<file path="config.mk">
export PLATFORM = asap7
export DESIGN_NAME = rom_fetch_ctrl
export DESIGN_NICKNAME = d
export VERILOG_FILES = /design/src/rtl/rom_fetch_ctrl.sv
export SDC_FILE = /design/constraint.sdc
export NUM_CORES = 1
export LEC_CHECK = 0
export BUFFER_PORTS_ARGS = -buffer_cell BUFx2_ASAP7_75t_R
export CORE_UTILIZATION = 64
export CORNER = BC
export CTS_CLUSTER_DIAMETER = 10
export DETAILED_ROUTE_END_ITERATION = 8
export GPL_TIMING_DRIVEN = 0
export PLACE_DENSITY = 0.95
export SLEW_MARGIN = 0
export SYNTH_ARGS = -nofsm -noshare
export SYNTH_HDL_FRONTEND = slang
export SYNTH_SLANG_ARGS = --single-unit
</file>
<file path="constraint.sdc">
# times in ps, capacitances in fF
create_clock -name CLK -period 422 [get_ports CLK]
set_input_delay 42.2 -clock CLK [delete_from_list [all_inputs] [get_ports CLK]]
set_output_delay 42.2 -clock CLK [all_outputs]
set_load 0.5 [all_outputs]
</file>
<file path="src/rtl/rom_fetch_ctrl.sv">
// rom_fetch_ctrl: instruction-fetch sequencer for a synchronous-read program ROM.
// Streams sequential addresses into the ROM, tracks reads in flight, buffers the
// returned bytes (tagged with their address) in a small FIFO and hands them to
// the decoder over valid/ready. A redirect squashes everything older than itself.
module rom_fetch_ctrl #(
    parameter int ADDR_WIDTH   = 12,
    parameter int DATA_WIDTH   = 8,
    parameter int READ_LATENCY = 1,
    parameter int FIFO_DEPTH   = 4,
    parameter logic [ADDR_WIDTH-1:0] RESET_VECTOR = {ADDR_WIDTH{1'b0}}
) (
    input  logic                  CLK,
    input  logic                  RESET,
    input  logic                  en,
    input  logic                  redirect_valid,
    input  logic [ADDR_WIDTH-1:0] redirect_pc,
    output logic                  out_valid,
    input  logic                  out_ready,
    output logic [DATA_WIDTH-1:0] out_data,
    output logic [ADDR_WIDTH-1:0] out_pc,
    output logic                  busy,
    output logic [ADDR_WIDTH-1:0] rom_ad,
    output logic                  rom_ce,
    output logic                  rom_oce,
    output logic                  rom_reset,
    input  logic [DATA_WIDTH-1:0] rom_dout
);

    localparam int PTR_W = $clog2(FIFO_DEPTH);
    localparam int CNT_W = PTR_W + 1;
    localparam int SUM_W = CNT_W + 1;

    // Fetch pointer and last address driven to the ROM
    logic [ADDR_WIDTH-1:0] pc_q, pc_d;
    logic [ADDR_WIDTH-1:0] rom_ad_q, rom_ad_d;
    logic                  rom_oce_q;
    logic                  rom_reset_q;

    // In-flight tracker: stage i holds a read issued i+1 cycles ago
    logic [READ_LATENCY-1:0] stg_vld_q, stg_vld_d;
    logic [ADDR_WIDTH-1:0]   stg_pc_q [READ_LATENCY];
    logic [ADDR_WIDTH-1:0]   stg_pc_d [READ_LATENCY];

    // Byte FIFO storage and bookkeeping
    logic [DATA_WIDTH-1:0] mem_data_q [FIFO_DEPTH];
    logic [ADDR_WIDTH-1:0] mem_pc_q   [FIFO_DEPTH];
    logic [PTR_W-1:0]      wr_ptr_q, wr_ptr_d;
    logic [PTR_W-1:0]      rd_ptr_q, rd_ptr_d;
    logic [CNT_W-1:0]      count_q, count_d;

    logic [CNT_W-1:0] inflight_cnt_s;
    logic [SUM_W-1:0] credit_used_s;
    logic             issue_s;
    logic             push_s;
    logic             pop_s;
    logic             fifo_nempty_s;

    assign fifo_nempty_s = (count_q != {CNT_W{1'b0}});
    assign push_s        = stg_vld_q[READ_LATENCY-1];
    assign pop_s         = fifo_nempty_s & out_ready;

    // Issue decision: a new read only when every byte it could produce has a FIFO slot reserved
    always_comb begin
        inflight_cnt_s = {CNT_W{1'b0}};
        for (int i = 0; i < READ_LATENCY; i++) begin
            inflight_cnt_s = inflight_cnt_s + CNT_W'(stg_vld_q[i]);
        end
        credit_used_s = SUM_W'(inflight_cnt_s) + SUM_W'(count_q);
        issue_s = ~RESET & en & ~redirect_valid & (credit_used_s < SUM_W'(FIFO_DEPTH));
    end

    // Next fetch pointer, held ROM address and in-flight shift; a redirect kills all tracked reads
    always_comb begin
        pc_d      = pc_q;
        rom_ad_d  = rom_ad_q;
        stg_vld_d = stg_vld_q;
        stg_pc_d  = stg_pc_q;
        if (redirect_valid) begin
            pc_d      = redirect_pc;
            stg_vld_d = {READ_LATENCY{1'b0}};
        end else begin
            stg_vld_d[0] = issue_s;
            stg_pc_d[0]  = pc_q;
            for (int i = 1; i < READ_LATENCY; i++) begin
                stg_vld_d[i] = stg_vld_q[i-1];
                stg_pc_d[i]  = stg_pc_q[i-1];
            end
            if (issue_s) begin
                pc_d     = pc_q + ADDR_WIDTH'(1);
                rom_ad_d = pc_q;
            end else begin
                pc_d     = pc_q;
                rom_ad_d = rom_ad_q;
            end
        end
    end

    // FIFO pointer/occupancy update; a redirect empties the buffer (a same-cycle pop is simply absorbed)
    always_comb begin
        wr_ptr_d = wr_ptr_q;
        rd_ptr_d = rd_ptr_q;
        count_d  = count_q;
        if (redirect_valid) begin
            wr_ptr_d = {PTR_W{1'b0}};
            rd_ptr_d = {PTR_W{1'b0}};
            count_d  = {CNT_W{1'b0}};
        end else begin
            if (push_s) begin
                wr_ptr_d = wr_ptr_q + PTR_W'(1);
            end else begin
                wr_ptr_d = wr_ptr_q;
            end
            if (pop_s) begin
                rd_ptr_d = rd_ptr_q + PTR_W'(1);
            end else begin
                rd_ptr_d = rd_ptr_q;
            end
            case ({push_s, pop_s})
                2'b10:   count_d = count_q + CNT_W'(1);
                2'b01:   count_d = count_q - CNT_W'(1);
                default: count_d = count_q;
            endcase
        end
    end

    // Control state registers with synchronous reset
    always_ff @(posedge CLK) begin
        if (RESET) begin
            pc_q      <= RESET_VECTOR;
            rom_ad_q  <= {ADDR_WIDTH{1'b0}};
            stg_vld_q <= {READ_LATENCY{1'b0}};
            for (int i = 0; i < READ_LATENCY; i++) begin
                stg_pc_q[i] <= {ADDR_WIDTH{1'b0}};
            end
            wr_ptr_q  <= {PTR_W{1'b0}};
            rd_ptr_q  <= {PTR_W{1'b0}};
            count_q   <= {CNT_W{1'b0}};
            rom_oce_q <= 1'b0;
        end else begin
            pc_q      <= pc_d;
            rom_ad_q  <= rom_ad_d;
            stg_vld_q <= stg_vld_d;
            stg_pc_q  <= stg_pc_d;
            wr_ptr_q  <= wr_ptr_d;
            rd_ptr_q  <= rd_ptr_d;
            count_q   <= count_d;
            rom_oce_q <= (READ_LATENCY == 2) ? 1'b1 : 1'b0;
        end
    end

    // FIFO storage: capture the ROM byte with its address when the oldest tracked read matures
    always_ff @(posedge CLK) begin
        if (RESET) begin
            for (int i = 0; i < FIFO_DEPTH; i++) begin
                mem_data_q[i] <= {DATA_WIDTH{1'b0}};
                mem_pc_q[i]   <= {ADDR_WIDTH{1'b0}};
            end
        end else if (push_s && !redirect_valid) begin
            mem_data_q[wr_ptr_q] <= rom_dout;
            mem_pc_q[wr_ptr_q]   <= stg_pc_q[READ_LATENCY-1];
        end
    end

    // ROM output reset follows RESET one cycle later
    always_ff @(posedge CLK) begin
        rom_reset_q <= RESET;
    end

    assign rom_ce    = issue_s;
    assign rom_ad    = issue_s ? pc_q : rom_ad_q;
    assign rom_oce   = rom_oce_q;
    assign rom_reset = rom_reset_q;
    assign out_valid = fifo_nempty_s;
    assign out_data  = mem_data_q[rd_ptr_q];
    assign out_pc    = mem_pc_q[rd_ptr_q];
    assign busy      = (|stg_vld_q) | fifo_nempty_s;

endmodule
</file>
==> run metrics, run 1 <==
nets@finish=810; multi-input logic area=44.22 um2; hold_ws=2.707 ps; WL/cell=2.089 um; RSZ-0062 raised after global routing=no; Critical Path Stages=7; crit-path cells=BUFx6f, OR3x1, NAND3x2, BUFx3, BUFx3, AOI21x1, BUFx2; slew margin rel.=82.59%; Root Buffer=BUFx4; vias per cell=7.557; Die Wd=13.83 um; vias in the first global route=6204; Ant. Diodes=0; pin count of the biggest net entering global routing=17; Hold Crit Depth=3; routability congestion estimate=0.5584; max-cap viol count=0; power density over the cells=11440 nW/um2; commonest cells after routing, fill and taps aside=DFFHQNx1, BUFx2, OR3x1; Layout area overhead=16.08%; DRT iter0 DRCs=168; DRC Markers=0; CP max stage cell=DFFHQNx1; Core ar.=136.7 um2; gr usage total=11.92%; Die ar.=191.2 um2; Final setup viols=0; final WL=1845 um; CTS Buf Count=17; fraction of layout cells with a size suffix above 1=31.74%; Starting Density=65.53%; # IOs=62; Final Max Tran Viols=0; Crit. End Element=primary output; minimum clock period after layout=295.1 ps; Yosys Warn Count=1; Post-Syn Instances=693; H-Tree Depth=4; R2R cell count=7; most used cell, CP=BUFx3; Clk pin slew, worst setup/hold paths=11 ps; total gr overflow=0; number of synthesized register bits=127; drt pass-1 iters=4; first-pass GRT wire length=2958 um; Top delay family on crit path=buffers and inverters; fill count=591; clk_skew=3.408 ps; Final HPWL DP=1307 um; Hold WC Path Type=input port to flip-flop; commonest non-fill, non-tap cell in the layout=DFFHQNx1; Vias=6673; latest clock arrival within the worst-skew pair=61 ps; Max Freq=3.388 GHz; area of the mapped netlist=89.57 um2; CP max FO=10; Die Y=13.83 um; WP data required=380 ps; status=finished, final reports clean; critical path class=flip-flop to primary output; peak supply drop=0.004979 V; port bufs=60; final worst path period share=69.94%; mean post-synth cell area=0.1292 um2; Clock Path Buffers=2; post-route antenna net violation count=0; TritonCTS clock tree=done; Unique masters post-synth=35; clock sink count=127; FF/Latch Area=37.03 um2; setup total negative slack=0 ps; leakage=66.99 nW; Placed Area=96.45 um2; WP buf/inv=4; Arr. time, crit path=253 ps; Design Area, Final=104.0 um2; final hold vios=0; CP Launch Type=flip-flop; Crit path largest cell delay=38 ps; row cnt=43; Worst-Margin Slew=55.72 ps; post-synthesis sequential area ratio=41.35%; syn nets=718
state kept, by name, indices dropped and copies added, names as in the netlist, named ones only:
name / count
count_q: 3
rom_reset: 1
rom_ad_q: 12
mem_pc_q: 48
push_s: 1
rd_ptr_q: 2
mem_data_q: 32
stg_pc_q: 12
wr_ptr_q: 2
pc_q: 12
cell type report:
| class | instances | share of cell area, % |
|---|---|---|
| multi-input combinational | 429 | 42.53 |
| sequential | 127 | 35.62 |
| clock buffer | 28 | 6.114 |
| timing repair buffer | 73 | 5.118 |
| buffer | 64 | 4.880 |
| inverter | 72 | 3.071 |
| tap | 86 | 2.412 |
| clock inverter | 3 | 0.2103 |
| tie | 1 | 0.04207 |
stage by stage:
step | instances | power [mW] | setup WS (ps) | util, %
after floorplan | 693 | 0.5540 | 218.0 | -
after global placement | 839 | 0.5736 | 176.5 | 70.57
after detailed placement | 839 | 0.5751 | 174.3 | 70.57
after CTS | 880 | 1.187 | 129.2 | 75.91
after global routing | 883 | 1.208 | 120.2 | 76.07
final | 883 | 1.189 | 126.9 | 76.07
cells in the mapped netlist (all sizes together):
library cell	instances	share of area (%)
AO32	6	0.78
OR5	3	0.39
NOR2	30	2.9
OR3	82	8.0
AND3	15	1.5
AOI22	2	0.33
OR4	4	0.46
AO22	1	0.15
AO21	63	6.2
NAND2	30	3.0
OR2	5	0.49
NAND3	2	0.50
TIELO	1	0.049
DFFHQN	127	41
BUF	64	5.7
XOR2	1	0.18
AO222	1	0.20
AND2	33	3.2
AND4	3	0.34
NOR3	1	0.18
INV	72	3.6
AOI211	16	3.1
AOI21	14	1.8
AOI221	2	0.46
XNOR2	5	0.90
OA211	32	4.2
OAI21	73	9.5
AO221	1	0.16
OA21	4	0.46
worst register-to-register path: stages (launching register included):
cell,delay (ps)
DFFHQNx1,38
BUFx3,23
NOR3x1,17
BUFx3,24
AOI22x1,14
BUFx3,26
BUFx3,30
OAI21x1,15
path summary, 6_finish.rpt:
check,startpoint,slack [ps],endpoint
min reg2reg,mem_pc_q[3][4],35,mem_pc_q[3][4]
max reg2reg,push_s,224,mem_pc_q[3][5]
min,rom_dout[2],3,mem_data_q[0][2]
max,count_q[0],127,rom_ad[10]
cells by family (layout without fill, tap and decap cells):
kind of cell / after synthesis / in the layout / synth area share (%)
xor gates and xnor gates: 6 / 6 / 1.074
buffers and inverters: 136 / 240 / 9.230
AOI/OAI and AO/OA: 215 / 215 / 27.32
and+or+nand+nor: 208 / 208 / 20.98
DFF: 127 / 127 / 41.35
other: 1 / 1 / 0.04884
routing by layer:
layer | GRT usage [%] | wire [um] | vias to the layer above | share of wire (%)
M1 | - | - | 2544 | -
M2 | 27.18 | 645 | 3556 | 35
M3 | 23.91 | 909 | 515 | 49
M4 | 3.958 | 244 | 58 | 13
M5 | 3.097 | 45 | 0 | 2.4
M6 | 0 | 0 | 0 | 0
M7 | 0 | 0 | - | 0
where the power goes:
group | total (mW) | switching (mW) | internal, mW | leakage [nW]
sequential | 0.479 | 0.0112 | 0.468 | 20.8
clock | 0.623 | 0.193 | 0.431 | 6.31
combinational | 0.0867 | 0.0469 | 0.0398 | 39.8
total | 1.19 | 0.251 | 0.938 | 67.0
repair_timing:
action                                  in CTS  in global routing
setup buffers                                0                  0
gates resized for setup                      0                  0
endpoints found under the setup margin       0                  0
endpoints found under the hold margin       15                  7
hold buffers                                10                  3
Note: power is estimated with default switching activity, not from simulation.
==> run 2, diff against run 1 <==
--- a/config.mk
+++ b/config.mk
@@ -6,12 +6,12 @@
 export NUM_CORES = 1
 export LEC_CHECK = 0
 export BUFFER_PORTS_ARGS = -buffer_cell BUFx2_ASAP7_75t_R
-export CORE_UTILIZATION = 64
+export CORE_UTILIZATION = 60
 export CORNER = BC
 export CTS_CLUSTER_DIAMETER = 10
 export DETAILED_ROUTE_END_ITERATION = 8
 export GPL_TIMING_DRIVEN = 0
-export PLACE_DENSITY = 0.95
+export PLACE_DENSITY = 0.92
 export SLEW_MARGIN = 0
 export SYNTH_ARGS = -nofsm -noshare
 export SYNTH_HDL_FRONTEND = slang
==> constraint.sdc (replaced) <==
# times in ps, capacitances in fF
create_clock -name CLK -period 300 [get_ports CLK]
set_input_delay 30 -clock CLK [delete_from_list [all_inputs] [get_ports CLK]]
set_output_delay 30 -clock CLK [all_outputs]
set_load 0.5 [all_outputs]
==> run metrics, run 2 (synthesized netlist as in run 1, its figures left out) <==
gr usage total=11.55%; R2R cell count=7; minimum clock period after layout=284.6 ps; commonest non-fill, non-tap cell in the layout=BUFx2; CP Launch Type=flip-flop; Hold Crit Depth=4; leading registers by flop count=mem_pc_q (48), mem_data_q (32); Core ar.=144.3 um2; slew margin rel.=82.67%; Final Max Tran Viols=0; status=finished, final reports clean; Worst Hold Launch=rom_dout[2]; WP data required=270 ps; Crit. End Element=primary output; CP startpoint=count_q[0]; max-cap viol count=0; total gr overflow=0; Layout area overhead=15.69%; flop2flop setup slack=102 ps; hold endpoint=mem_data_q[1][2]; Hold WC Path Type=input port to flip-flop; drt pass-1 iters=3; Starting Density=62.05%; clk_skew=4.381 ps; Die Wd=14.22 um; commonest cells after routing, fill and taps aside=BUFx2, DFFHQNx1, OR3x1; Arr. time, crit path=255 ps; FF-to-FF Start=push_s; Largest register FFs=48; fraction of layout cells with a size suffix above 1=33.09%; row cnt=44; WL/cell=2.031 um; first-pass GRT wire length=2947 um; Die Y=14.22 um; Reg with most FFs=mem_pc_q; routability congestion estimate=0.5516; Max Freq=3.514 GHz; CTS resizes=0; post-route antenna net violation count=0; critical path class=flip-flop to primary output; Final HPWL DP=1311 um; DRC Markers=0; setup bufs post-CTS=0; H-Tree Depth=4; Ant. Diodes=0; vias per cell=7.346; final hold vios=0; Vias=6619; Root Buffer=BUFx4; CTS Buf Count=17; Final setup viols=0; WL M4=226 um; Clock Path Buffers=2; hold_ws=0.7557 ps; hold buffer count at CTS=27; CP max FO=10; final worst path period share=94.85%; final WL=1830 um; Clk pin slew, worst setup/hold paths=10 ps; RSZ-0062 raised after global routing=no; leakage=65.89 nW; Worst-Margin Slew=55.46 ps; vias in the first global route=6197; latest clock arrival within the worst-skew pair=62 ps; nets@finish=825; DRT iter0 DRCs=192; M3 wire len=917 um; pin count of the biggest net entering global routing=17; setup total negative slack=0 ps; port bufs=60; worst r2r dst=mem_pc_q[0][5]; Die ar.=202.1 um2; TritonCTS clock tree=done; # IOs=62; peak supply drop=0.004592 V; wl on M2=643 um; clock sink count=127; power density over the cells=14370 nW/um2
## run 2: changes by cell type in the layout (fill, tap and decap cells not counted)
cell,change
BUFx2,+20
BUFx24,-4
BUFx12,-1
BUFx4f,+1
## run 2: report_power, final
| group | switching [mW] | internal, mW |
|---|---|---|
| registers | 0.0155 | 0.658 |
| clock network | 0.253 | 0.436 |
| logic | 0.0667 | 0.0592 |
## run 2: cell type report
class / instances / area [um2]
multi-input cells: 429 / 44.22
fillers: 663 / 40.72
flip-flops and latches: 127 / 37.03
repair buffers: 88 / 6.415
plain buffers: 64 / 5.074
clock buffers: 29 / 4.855
inverters: 72 / 3.193
well taps: 88 / 2.566
clock inverters: 3 / 0.2187
tie cells: 1 / 0.04374
## run 2: metal layers
metal / share of wire, % / global-route usage, %
M2: 35 / 25.85
M3: 50 / 23.53
M4: 12 / 3.549
M5: 2.3 / 3.200
M6: 0 / 0
M7: 0 / 0
## run 2: worst max path at each step
stage	to	slack (ps)	cells past startpoint
2_1_floorplan	rom_ad[10]	113	6
3_3_place_gp	rom_ad[10]	79	8
3_5_place_dp	rom_ad[10]	75	8
4_1_cts	rom_ad[10]	18	7
5_1_grt	rom_ad[9]	7	7
6_report	rom_ad[11]	15	7
## run 2: critical path, stage by stage, from the launching register on
cell and delay (ps):
DFFHQNx1 38, BUFx6f 18, OR3x1 27, NAND3x2 22, BUFx3 29, BUFx3 27, AOI21x1 9, BUFx2 14
## run 2: stage by stage
stage | power (mW) | utilization [%] | setup WS (ps) | instance area [um2] | cells
6_report | 1.489 | 71.79 | 15.44 | 103.6 | 901
5_1_grt | 1.518 | 71.79 | 6.981 | 103.6 | 901
4_1_cts | 1.490 | 71.74 | 17.52 | 103.5 | 900
3_5_place_dp | 0.8092 | 66.86 | 75.42 | 96.51 | 841
3_3_place_gp | 0.8071 | 66.86 | 79.25 | 96.51 | 841
2_1_floorplan | 0.7793 | - | 112.7 | 89.56 | 693
